==> src/rtl/fir_tap_ctrl_if.sv <==
// ---------------------------------------------------------------------------
// fir_tap_ctrl_if
// Streaming handshake bundle for fir_tap_ctrl.
//   s_valid/s_ready/s_data : upstream samples into the controller (WIDTH bits)
//   m_valid/m_ready/m_data : downstream moving sums out of the controller (OW bits)
// Modports:
//   slave  - the controller side (consumes s_*, produces m_*)
//   master - the environment side (produces s_*, consumes m_*)
// ---------------------------------------------------------------------------
interface fir_tap_ctrl_if #(
  parameter int WIDTH = 4,
  parameter int OW    = 6
);
  logic             s_valid;
  logic             s_ready;
  logic [WIDTH-1:0] s_data;
  logic             m_valid;
  logic             m_ready;
  logic [OW-1:0]    m_data;

  modport slave (
    input  s_valid, s_data, m_ready,
    output s_ready, m_valid, m_data
  );

  modport master (
    output s_valid, s_data, m_ready,
    input  s_ready, m_valid, m_data
  );
endinterface

==> src/rtl/fir_tap_ctrl.sv <==
// ---------------------------------------------------------------------------
// fir_tap_ctrl
// Controller wrapped around an external TAPS-deep moving-sum tap. It clears
// the tap after reset, meters samples into it with credit so that every sum
// in flight is guaranteed a slot in the output FIFO, and supports a flush that
// pushes TAPS zero samples through the tap so the tail sums drain downstream.
//
// Ports:
//   clk            sole clock, rising edge
//   reset          asynchronous, active-low
//   bus            fir_tap_ctrl_if.slave (s_valid/s_ready/s_data, m_valid/m_ready/m_data)
//   flush_req      one-cycle flush request (honoured only in RUN)
//   flush_done     one-cycle pulse when the flush has fully drained
//   busy           high whenever the controller is not in RUN
//   tap_reset      synchronous reset to the tap (held through INIT)
//   tap_valid      tap in_valid
//   tap_data       tap input sample
//   tap_out_valid  tap out_valid
//   tap_out        tap sum (OW bits)
//   stat_in_cnt    accepted-sample count (16-bit, wraps)
//   stat_out_cnt   delivered-sum count (16-bit, wraps)
//
// Build option: define FIR_TAP_CTRL_STATS_EN to include the statistics
// counters; otherwise both stat ports are tied to zero.
// ---------------------------------------------------------------------------
module fir_tap_ctrl #(
  parameter  int TAPS  = 4,
  parameter  int WIDTH = 4,
  parameter  int DEPTH = 8,
  localparam int OW    = $clog2(TAPS) + WIDTH
) (
  input  logic              clk,
  input  logic              reset,
  fir_tap_ctrl_if.slave     bus,
  input  logic              flush_req,
  output logic              flush_done,
  output logic              busy,
  output logic              tap_reset,
  output logic              tap_valid,
  output logic [WIDTH-1:0]  tap_data,
  input  logic              tap_out_valid,
  input  logic [OW-1:0]     tap_out,
  output logic [15:0]       stat_in_cnt,
  output logic [15:0]       stat_out_cnt
);

  localparam int CW = $clog2(DEPTH + 1);
  localparam int PW = (DEPTH > 1) ? $clog2(DEPTH) : 1;
  localparam int IW = $clog2(TAPS + 1);

  typedef enum logic [1:0] {INIT, RUN, FLUSH, DRAIN} state_t;

  state_t          state;
  logic [IW-1:0]   init_cnt;
  logic [IW-1:0]   zero_left;
  logic [CW-1:0]   inflight;
  logic [CW-1:0]   fifo_cnt;
  logic [PW-1:0]   wr_ptr;
  logic [PW-1:0]   rd_ptr;
  logic [OW-1:0]   mem [DEPTH];

  logic credit_ok;
  logic accept;
  logic zero_issue;
  logic push;
  logic pop;

  function automatic logic [PW-1:0] next_ptr(input logic [PW-1:0] p);
    return (p == PW'(DEPTH - 1)) ? '0 : p + PW'(1);
  endfunction

  // Credit is judged on registered occupancy only: a pop in this cycle does
  // not free a slot until the next one, which keeps s_ready off the m_ready path.
  assign credit_ok  = ({1'b0, inflight} + {1'b0, fifo_cnt}) < (CW + 1)'(DEPTH);
  assign bus.s_ready = (state == RUN) && !flush_req && credit_ok;
  assign accept     = bus.s_valid && bus.s_ready;
  assign zero_issue = (state == FLUSH) && (zero_left != '0) && credit_ok;

  assign tap_valid  = accept || zero_issue;
  assign tap_data   = accept ? bus.s_data : '0;
  assign tap_reset  = (state == INIT);
  assign busy       = (state != RUN);

  // Returns seen during INIT belong to traffic from before reset; drop them.
  assign push        = tap_out_valid && (state != INIT);
  assign bus.m_valid = (fifo_cnt != '0);
  assign pop         = bus.m_valid && bus.m_ready;
  assign bus.m_data  = bus.m_valid ? mem[rd_ptr] : '0;

  // ---- control stage: FSM, credit counters, FIFO pointers ----
  always_ff @(posedge clk or negedge reset) begin
    if (!reset) begin
      state      <= INIT;
      init_cnt   <= '0;
      zero_left  <= '0;
      inflight   <= '0;
      fifo_cnt   <= '0;
      wr_ptr     <= '0;
      rd_ptr     <= '0;
      flush_done <= 1'b0;
    end else begin
      flush_done <= 1'b0;

      unique case (state)
        INIT: begin
          if (init_cnt == IW'(TAPS - 1)) begin
            init_cnt <= '0;
            state    <= RUN;
          end else begin
            init_cnt <= init_cnt + IW'(1);
          end
        end
        RUN: begin
          if (flush_req) begin
            zero_left <= IW'(TAPS);
            state     <= FLUSH;
          end
        end
        FLUSH: begin
          if (zero_issue) begin
            zero_left <= zero_left - IW'(1);
            if (zero_left == IW'(1)) state <= DRAIN;
          end
        end
        DRAIN: begin
          if (inflight == '0 && fifo_cnt == '0) begin
            flush_done <= 1'b1;
            state      <= RUN;
          end
        end
        default: state <= INIT;
      endcase

      unique case ({tap_valid, push})
        2'b10:   inflight <= inflight + CW'(1);
        2'b01:   inflight <= inflight - CW'(1);
        default: ;
      endcase

      unique case ({push, pop})
        2'b10:   fifo_cnt <= fifo_cnt + CW'(1);
        2'b01:   fifo_cnt <= fifo_cnt - CW'(1);
        default: ;
      endcase

      if (push) wr_ptr <= next_ptr(wr_ptr);
      if (pop)  rd_ptr <= next_ptr(rd_ptr);
    end
  end

  // ---- data stage: FIFO storage ----
  always_ff @(posedge clk) begin
    if (push) mem[wr_ptr] <= tap_out;
  end

`ifdef FIR_TAP_CTRL_STATS_EN
  // ---- statistics stage ----
  always_ff @(posedge clk or negedge reset) begin
    if (!reset) begin
      stat_in_cnt  <= '0;
      stat_out_cnt <= '0;
    end else begin
      if (accept) stat_in_cnt  <= stat_in_cnt + 16'd1;
      if (pop)    stat_out_cnt <= stat_out_cnt + 16'd1;
    end
  end
`else
  assign stat_in_cnt  = '0;
  assign stat_out_cnt = '0;
`endif

endmodule

==> src/flat_wrapper.sv <==
// flat-port wrapper written by rule: the top's interface ports become plain ports
module fir_tap_ctrl_flat 
#(
  parameter  int TAPS  = 4,
  parameter  int WIDTH = 4,
  parameter  int DEPTH = 8,
  localparam int OW    = $clog2(TAPS) + WIDTH
)
  (clk, reset, flush_req, flush_done, busy, tap_reset, tap_valid, tap_data, tap_out_valid, tap_out, stat_in_cnt, stat_out_cnt, bus_s_valid, bus_s_data, bus_m_ready, bus_s_ready, bus_m_valid, bus_m_data);
  fir_tap_ctrl_if #(.WIDTH(WIDTH), .OW((6))) bus_i ();
  input  logic clk;
  input  logic reset;
  input  logic flush_req;
  output logic flush_done;
  output logic busy;
  output logic tap_reset;
  output logic tap_valid;
  output logic [WIDTH-1:0] tap_data;
  input  logic tap_out_valid;
  input  logic [OW-1:0] tap_out;
  output logic [15:0] stat_in_cnt;
  output logic [15:0] stat_out_cnt;
  input wire logic [$bits(bus_i.s_valid)-1:0] bus_s_valid;
  input wire logic [$bits(bus_i.s_data)-1:0] bus_s_data;
  input wire logic [$bits(bus_i.m_ready)-1:0] bus_m_ready;
  output wire logic [$bits(bus_i.s_ready)-1:0] bus_s_ready;
  output wire logic [$bits(bus_i.m_valid)-1:0] bus_m_valid;
  output wire logic [$bits(bus_i.m_data)-1:0] bus_m_data;
  assign bus_i.s_valid = bus_s_valid;
  assign bus_i.s_data = bus_s_data;
  assign bus_i.m_ready = bus_m_ready;
  assign bus_s_ready = bus_i.s_ready;
  assign bus_m_valid = bus_i.m_valid;
  assign bus_m_data = bus_i.m_data;
  fir_tap_ctrl #(.TAPS(TAPS), .WIDTH(WIDTH), .DEPTH(DEPTH)) u_core (.clk(clk), .reset(reset), .bus(bus_i), .flush_req(flush_req), .flush_done(flush_done), .busy(busy), .tap_reset(tap_reset), .tap_valid(tap_valid), .tap_data(tap_data), .tap_out_valid(tap_out_valid), .tap_out(tap_out), .stat_in_cnt(stat_in_cnt), .stat_out_cnt(stat_out_cnt));
endmodule
==> config.mk <==
export PLATFORM = asap7
export DESIGN_NAME = fir_tap_ctrl_flat
export DESIGN_NICKNAME = d
export VERILOG_FILES = /design/src/rtl/fir_tap_ctrl_if.sv /design/src/rtl/fir_tap_ctrl.sv /design/src/flat_wrapper.sv
export SDC_FILE = /design/constraint.sdc
export NUM_CORES = 1
export LEC_CHECK = 0
export BUFFER_PORTS_ARGS = -buffer_cell BUFx2_ASAP7_75t_R
export CORE_ASPECT_RATIO = 1.5
export CORE_MARGIN = 1
export CORE_UTILIZATION = 30
export CORNER = BC
export CTS_CLUSTER_SIZE = 16
export DETAILED_ROUTE_END_ITERATION = 12
export MAX_ROUTING_LAYER = M5
export PLACE_DENSITY = 0.47
export REMOVE_ABC_BUFFERS = 1
export SLEW_MARGIN = 10
export SYNTH_ARGS = -nofsm -noshare
export SYNTH_HDL_FRONTEND = slang
export SYNTH_SLANG_ARGS = --single-unit
==> constraint.sdc <==
# times in ps, capacitances in fF
create_clock -name clk -period 770 [get_ports clk]
set_input_delay 77 -clock clk [delete_from_list [all_inputs] [get_ports clk]]
set_output_delay 77 -clock clk [all_outputs]
set_load 5 [all_outputs]
==> flow_summary.ini, run 1 <==
[status]
status = finished, final reports clean

[clocking]
clockBufferDepth = 2
root_buffer = BUFx4
cts-resized-gates = 0
clk_pin_slew_ps = 19
cts_inserted_buffers = 9
cts_tree = done
postCtsHoldBufs = 0
htree_num_levels = 3
insertion_delay_ps = 47
cts_setup_buffers = 0
cts_num_sinks = 71

[die]
core-area_um2 = 181.4
initial_core_util_pct = 30.46
num_io_pins = 64
die_x_um = 13.08
dieArea_um2 = 243.6
rows = 61
die_height_um = 18.62

[detailed_routing]
ant_nets = 0
wl_um = 1070
dr.pass1.iters = 2
post_drt_wl_per_cell_um = 1.798
drc = 0
vias = 3479
viasPerCell = 5.847
drtIter0Drc = 79

[setup_path]
critical-path-slowest-cell = DFFASRHQNx1
crit_family = flip-flops
r2r-end = u_core.fifo_cnt[3]
path_class = flop to output pin
cp-end-kind = output pin
cpPeakStageDelay_ps = 73
reg2reg_depth = 10
path_cells = INVx1 > OA211x2 > OR3x1 > AND3x1 > BUFx2
crit_arrival_ps = 262
path_depth = 5
critPathMaxFanout = 15
r2r_slack_ps = 495
reg2reg_from = u_core.fifo_cnt[2]
path_buf_inv = 2
start_kind = flop
worstPathRequired_ps = 693

[yosys]
synthSimpleGateAreaFrac_pct = 24.33
synth_xor_area_share_pct = 3.562
synth_fa_ha_area_share_pct = 1.108
syn_area_um2 = 55.26
netlist_instances = 423
ys.warnings.count = 1
synth_cell_types = 37
syn_area_per_cell_um2 = 0.1306
ys_seq_area_share_pct = 41.11
synth_comb_area_leader = simple AND/OR/NAND/NOR gates
synth-compound-area-share_pct = 18.34
ys_ff_latch = 71

[timing]
postLayoutSetupSlackWorst_ps = 430.8
fin_tns_setup_ps = 0
timing.hold.ws_ps = 37.02
worstMarginPinSlew_ps = 129.8
finalMaxSlewViolations = 0
period_share_pct = 44.05
timing.fmax_mhz = 2948
hold_viol = 0
maxSlewHeadroom_pct = 59.43
rsz0062_at_grt = no
fin_skew_ps = 3.226
setup_viol = 0
finalCriticalPeriod_ps = 339.2

[pwr]
internal_power_uw = 522.3
power.switching_uw = 299.2
clockPowerShare_pct = 15.2
peakVddDrop_v = 0.002882
pwr-share-seq_pct = 38.2
powerDensity_mw_per_mm2 = 13380
switching_share_pct = 36.42
power_uw = 821.6
p_leak_uw = 0.03444
comb_power_share_pct = 46.6

[final_layout]
fin_nets = 487
syn_to_final_growth_pct = 11.16
antennaDiodeCount = 0
layout-drive-gt1-share_pct = 32.56

[global_routing]
grt_pass1_wl_um = 1618
grt_max_degree = 52
grt_overflow_total = 0
grt_usage_pct = 7.043
grt_pass1_vias = 3289

[job]
cap_violations = 0

[place]
port_buffers = 31
hpwl_um = 770.1
place_congestion = 0.5631
place_ws_ps = 482.2

[hold_path]
hp-class = primary input to asynchronous set/reset pin
-- placed cells by master (no fill, tap or decap), types with 2 or more instances in the layout --
master       count
INVx1           43
XNOR2x2          8
AND3x1          15
TIELOx1         32
NAND2x1         76
AOI21x1          2
AO21x1          10
NOR2x1          10
BUFx4            9
FAx1             3
OR4x1            3
BUFx2           32
XNOR2x1          2
OA211x2         27
OR2x6            2
TIEHIx1         23
AND4x2           3
OAI21x1          4
AO211x2          2
INVx2            2
INVx4            2
OA21x2          47
NAND2x2          2
AND2x2           8
OR3x1           21
BUFx12           2
DFFHQNx1        48
DFFASRHQNx1     23
-- kinds of logic (layout without fill, tap and decap cells) --
group	after synthesis	after routing
AO/OA/AOI/OAI	93	93
XOR/XNOR	12	12
adder cells (fa/ha/maj)	3	3
buffers and inverters	96	93
flip-flops	71	71
other	2	55
AND/OR/NAND/NOR	146	146
-- power by group through the flow --
stage          Sequential (uW)  Combinational (uW)  Clock (uW)
2_1_floorplan              327                 322           0
3_3_place_gp               319                 382           0
3_5_place_dp               320                 384           0
4_1_cts                    315                 385         126
5_1_grt                    319                 401         129
6_report                   314                 383         125
-- synthesized netlist by cell type --
master / number / share of area [%]
BUFx3: 4 / 0.63
FAx1: 3 / 1.1
DFFHQNx1: 48 / 25
TIELOx1: 1 / 0.079
AO21x1: 10 / 1.6
BUFx6f: 2 / 0.53
XOR2x1: 1 / 0.32
OA211x2: 27 / 5.7
XNOR2x1: 2 / 0.63
NOR2x2: 1 / 0.26
BUFx12f: 2 / 0.95
AND4x1: 1 / 0.18
AND3x1: 15 / 2.4
INVx2: 2 / 0.21
AO22x2: 1 / 0.26
AND2x2: 8 / 1.3
XOR2x2: 1 / 0.29
INVx1: 43 / 3.4
XNOR2x2: 8 / 2.3
AND2x4: 1 / 0.26
OR2x6: 2 / 0.63
NAND2x2: 2 / 0.53
TIEHIx1: 1 / 0.079
AOI21x1: 2 / 0.42
NAND2x1: 76 / 12
AND4x2: 3 / 0.63
NOR2x1: 10 / 1.6
OR4x1: 3 / 0.55
OR3x2: 1 / 0.18
BUFx2: 43 / 5.7
AND5x1: 1 / 0.21
AO211x2: 2 / 0.84
OAI21x1: 4 / 0.84
OA21x2: 47 / 8.7
OR3x1: 21 / 3.3
NOR3x1: 1 / 0.29
DFFASRHQNx1: 23 / 16
-- metal layers --
layer	routed length, um	GRT usage, %	vias up
M2	410	11.12	1931
M6	0	-	0
M5	39	1.858	0
M3	557	11.68	135
M7	0	-	-
M4	63	1.585	36
M1	-	-	1377
-- worst max path at each step --
stage                     start            end  slack [ps]
2_1_floorplan  u_core.rd_ptr[0]  bus_m_data[0]         450
3_3_place_gp   u_core.rd_ptr[1]  bus_m_data[0]         486
3_5_place_dp   u_core.rd_ptr[1]  bus_m_data[0]         482
4_1_cts        u_core.rd_ptr[1]  bus_m_data[0]         428
5_1_grt        u_core.rd_ptr[1]  bus_m_data[4]         416
6_report       u_core.rd_ptr[1]  bus_m_data[4]         431
-- metrics by stage --
stage | std cells | utilization, % | area, um2
floorplan | 425 | - | 53.28
global placement | 579 | 32.62 | 59.18
detailed placement | 579 | 32.62 | 59.18
CTS | 595 | 33.86 | 61.43
global route | 595 | 33.86 | 61.43
finish | 595 | 33.86 | 61.43
-- layout make-up --
class,count,area (um2)
clock buffers,14,2.070
clock inverters,2,0.1750
fillers,886,120.0
inverters,45,1.997
multi-input cells,254,26.16
flip-flops and latches,71,22.72
well taps,122,3.558
tie cells,55,2.406
repair buffers,32,2.347
-- sequential cells by signal, summed over array words and instances, names as in the netlist --
signal             count
u_core.inflight        4
u_core.mem            48
u_core.fifo_cnt        4
u_core.zero_left       3
u_core.flush_done      1
u_core.init_cnt        3
u_core.wr_ptr          3
u_core.state           2
u_core.rd_ptr          3
Power figures use the tool's default switching activity.
==> run 2: changes to the inputs <==
--- a/config.mk
+++ b/config.mk
@@ -13,7 +13,7 @@
 export CTS_CLUSTER_SIZE = 16
 export DETAILED_ROUTE_END_ITERATION = 12
 export MAX_ROUTING_LAYER = M5
-export PLACE_DENSITY = 0.47
+export PLACE_DENSITY = 0.49
 export REMOVE_ABC_BUFFERS = 1
 export SLEW_MARGIN = 10
 export SYNTH_ARGS = -nofsm -noshare
==> constraint.sdc (replaced) <==
# times in ps, capacitances in fF
create_clock -name clk -period 295 [get_ports clk]
set_input_delay 29.5 -clock clk [delete_from_list [all_inputs] [get_ports clk]]
set_output_delay 29.5 -clock clk [all_outputs]
set_load 5 [all_outputs]
==> flow_summary.ini, run 2 (same netlist as run 1, synthesis figures left out) <==
[detailed_routing]
dr.pass1.iters = 4
drtIter0Drc = 78
dr_wl_m3_um = 515
viasPerCell = 5.821
wl_m2_um = 412
wl_um = 1034
ant_nets = 0
wl_m4_um = 69
post_drt_wl_per_cell_um = 1.729
drc = 0
vias = 3481

[timing]
setup_viol = 0
fin_tns_setup_ps = 0
hold_viol = 0
timing.fmax_mhz = 3802
timing.hold.ws_ps = 1.247
worstMarginPinSlew_ps = 97.35
finalCriticalPeriod_ps = 263.1
maxSlewHeadroom_pct = 69.58
finalMaxSlewViolations = 0
period_share_pct = 89.17
rsz0062_at_grt = no
fin_skew_ps = 3.107
postLayoutSetupSlackWorst_ps = 31.95

[setup_path]
critPathMaxFanout = 10
path_class = flop to flop
crit_arrival_ps = 297
cp-end-kind = flop
start_kind = flop
worstPathRequired_ps = 329

[global_routing]
grt_use_m3_pct = 10.96
use_m4_pct = 1.902
grt_pass1_vias = 3309
grt_usage_pct = 6.967
grt_use_m2_pct = 11.66
grt_max_degree = 52
grt_pass1_wl_um = 1633
grt_overflow_total = 0
busiest_layer = M2

[final_layout]
syn_to_final_growth_pct = 12.14
instances_no_fill = 598
final_cell_mix = NAND2x1 (76), DFFHQNx1 (48), OA21x2 (47), INVx1 (43)
regArea_um2 = 22.72
num-fill-cells = 904
regMostFlops = u_core.mem
reg_top3 = u_core.mem x48, u_core.fifo_cnt x4, u_core.inflight x4
postLayoutCoreUtil_pct = 34.15
final_common_cell = NAND2x1
largest_reg_flops = 48
fin_nets = 490
layout-drive-gt1-share_pct = 32.98
antennaDiodeCount = 0
multiInputGateArea_um2 = 26.16

[die]
die_height_um = 18.62
num_io_pins = 64
rows = 61
dieArea_um2 = 243.6
die_x_um = 13.08
initial_core_util_pct = 30.46
core-area_um2 = 181.4

[place]
place_inst = 581
place_ws_ps = 35.15
hpwl_um = 718.3
place_congestion = 0.5388
port_buffers = 31

[clocking]
root_buffer = BUFx4
htree_num_levels = 3
cts_setup_buffers = 0
insertion_delay_ps = 47
cts-resized-gates = 0
clk_pin_slew_ps = 20
cts_inserted_buffers = 9
clockBufferDepth = 2
postCtsHoldBufs = 1
cts_num_sinks = 71
cts_tree = done

[hold_path]
hp-class = primary input to asynchronous set/reset pin

[pwr]
peakVddDrop_v = 0.009714
powerDensity_mw_per_mm2 = 34710
p_leak_uw = 0.03478

[status]
status = finished, final reports clean

[job]
cap_violations = 0
-- run 2: cell count changes in the layout (fill, tap and decap cells not counted), sizes merged --
cell,delta
BUF,+1
INV,+1
CKINVDC,+1
-- run 2: power by group --
| part | internal (uW) | switching (uW) | total (uW) | leakage [uW] |
|---|---|---|---|---|
| combinational | 538 | 473 | 1010 | 0.0233 |
| sequential | 641 | 168 | 809 | 0.00952 |
| clock | 180 | 149 | 329 | 0.00196 |
-- run 2: stage by stage --
stage / total power [uW] / area, um2
4_1_cts: 2164 / 61.97
3_3_place_gp: 1836 / 59.41
5_1_grt: 2227 / 61.97
2_1_floorplan: 1694 / 53.28
3_5_place_dp: 1839 / 59.41
6_report: 2151 / 61.97
-- run 2: worst paths after layout --
path	from	to	slack, ps	cells past startpoint
worst max-delay path	u_core.state[1]	u_core.fifo_cnt[3]	32	8
worst min-delay path	reset	u_core.inflight[0]	1	2
worst max register to register	u_core.state[1]	u_core.fifo_cnt[3]	32	8
worst min register to register	u_core.zero_left[2]	u_core.zero_left[2]	41	1
max in group asynchronous	reset	u_core.init_cnt[2]	275	2
min in group clk	tap_out[4]	u_core.mem[0][4]	2	2
-- run 2: layout make-up --
cell class / instances / share of cell area [%]
Multi-Input combinational cell: 254 / 42.21
Sequential cell: 71 / 36.66
Tap cell: 122 / 5.741
Timing Repair Buffer: 35 / 4.282
Tie cell: 55 / 3.882
Inverter: 45 / 3.224
Clock buffer: 12 / 3.082
Clock inverter: 4 / 0.9176
-- run 2: critical path, stage by stage, from the launching register on --
cell         delay (ps)
DFFASRHQNx1          66
NAND2x2              29
NAND2x2              23
NAND2x1              22
FAx1                 21
FAx1                 28
AND3x1               23
AO21x1               13
XNOR2x2              21
-- run 2: layer usage --
layer | up-vias | part of all wire, %
M1 | 1382 | -
M2 | 1922 | 40
M3 | 137 | 50
M4 | 40 | 6.7
M5 | 0 | 3.6
M6 | 0 | 0
M7 | - | 0
==> run 3: changes to the inputs <==
--- a/config.mk
+++ b/config.mk
@@ -5,7 +5,7 @@
 export SDC_FILE = /design/constraint.sdc
 export NUM_CORES = 1
 export LEC_CHECK = 0
-export BUFFER_PORTS_ARGS = -buffer_cell BUFx2_ASAP7_75t_R
+export BUFFER_PORTS_ARGS = -buffer_cell BUFx4_ASAP7_75t_R
 export CORE_ASPECT_RATIO = 1.5
 export CORE_MARGIN = 1
 export CORE_UTILIZATION = 30
==> flow_summary.ini, run 3 (same netlist as run 1, synthesis figures left out) <==
[status]
status = finished, final reports clean

[pwr]
p_leak_uw = 0.03636
power_uw = 2210
power.switching_uw = 781.8
clockPowerShare_pct = 16.3
comb_power_share_pct = 47.1
internal_power_uw = 1428
switching_share_pct = 35.37
powerDensity_mw_per_mm2 = 35050
peakVddDrop_v = 0.009424
pwr-share-seq_pct = 36.6

[setup_path]
path_class = flop to flop
crit_arrival_ps = 297
start_kind = flop
critPathMaxFanout = 10
cp-end-kind = flop
worstPathRequired_ps = 328

[place]
place_congestion = 0.5600
place_inst = 581
hpwl_um = 721.4
postPlaceCellArea_um2 = 60.32
port_buffers = 31

[detailed_routing]
vias = 3499
post_drt_wl_per_cell_um = 1.765
wl_um = 1059
drtIter0Drc = 50
ant_nets = 0
viasPerCell = 5.832
drc = 0
dr.pass1.iters = 3

[final_layout]
layout-drive-gt1-share_pct = 33.26
reg_top3 = u_core.mem x48, u_core.fifo_cnt x4, u_core.inflight x4
fin_nets = 492
postLayoutCoreUtil_pct = 34.76
design_area_um2 = 63.06
final_cell_mix = NAND2x1 (76), DFFHQNx1 (48), OA21x2 (47), INVx1 (43), BUFx4 (40)
regMostFlops = u_core.mem
antennaDiodeCount = 0
instances_no_fill = 600
largest_reg_flops = 48
final_common_cell = NAND2x1
syn_to_final_growth_pct = 14.12

[timing]
hold_viol = 0
fin_tns_setup_ps = 0
period_share_pct = 89.29
setup_viol = 0
finalCriticalPeriod_ps = 263.4
worstMarginPinSlew_ps = 96.88
finalMaxSlewViolations = 0
fin_skew_ps = 3.062
maxSlewHeadroom_pct = 69.73
timing.fmax_mhz = 3796
rsz0062_at_grt = no

[clocking]
cts_num_sinks = 71
clk_pin_slew_ps = 19
cts_tree = done
insertion_delay_ps = 47
cts_inserted_buffers = 9
root_buffer = BUFx4
clockBufferDepth = 2
htree_num_levels = 3

[job]
cap_violations = 0

[global_routing]
grt_usage_pct = 7.067
grt_max_degree = 52
grt_pass1_wl_um = 1648
grt_overflow_total = 0
grt_pass1_vias = 3279

[die]
core-area_um2 = 181.4
num_io_pins = 64
die_height_um = 18.62
die_x_um = 13.08
rows = 61
dieArea_um2 = 243.6
initial_core_util_pct = 30.46

[hold_path]
hp-class = primary input to flop
## run 3: cell types whose count changed in the layout (fill, tap and decap cells not counted), sizes merged
cell / before / now
CKINVDC: 1 / 0
BUF: 47 / 51
INV: 48 / 47
## run 3: timing repair
action                                  CTS  global route
hold buffers                              3             0
endpoints found under the hold margin    23             0
setup buffers                             0             0
endpoints found under the setup margin    0             0
gates resized for setup                   0             0
## run 3: worst paths after layout
check	from	end	slack (ps)	cells after the start
min reg2reg	u_core.zero_left[2]	u_core.zero_left[2]	40	1
max in group asynchronous	reset	u_core.fifo_cnt[1]	248	4
min	tap_out[2]	u_core.mem[2][2]	5	2
max reg2reg	u_core.state[1]	u_core.fifo_cnt[3]	32	8
max	u_core.state[1]	u_core.fifo_cnt[3]	32	8
min in group asynchronous	reset	u_core.flush_done	7	3
## run 3: metrics by stage
step	hold WS (ps)	setup WS (ps)
final	5.226	31.58
after global routing	3.148	21.92
after CTS	4.195	31.05
after detailed placement	38.16	35.93
after global placement	37.74	38.98
after floorplan	12.60	22.85
## run 3: critical path: stages, from the launching register on
cell and delay (ps):
DFFASRHQNx1 67, NAND2x2 29, NAND2x2 23, NAND2x1 22
FAx1 21, FAx1 28, AND3x1 23, AO21x1 13
XNOR2x2 21
## run 3: routing by layer
layer,up-vias,GRT usage (%),wire length [um]
M3,146,10.92,517
M7,-,-,0
M4,46,1.268,65
M5,0,2.240,41
M1,1386,-,-
M2,1921,12.11,435
M6,0,-,0
## run 3: final cells by class
type,instances,area (um2)
fill,898,118.4
multi-input combinational,254,26.16
sequential,71,22.72
timing repair buffer,37,3.703
tap,122,3.558
tie,55,2.406
clock buffer,14,2.377
inverter,45,1.997
clock inverter,2,0.1458
## run 3: power groups by stage
stage | clock, uW | combinational [uW] | sequential, uW
detailed placement | 0 | 1040 | 824
global placement | 0 | 1040 | 823
finish | 360 | 1040 | 809
CTS | 365 | 1050 | 811
global route | 375 | 1090 | 823
floorplan | 0 | 840 | 853
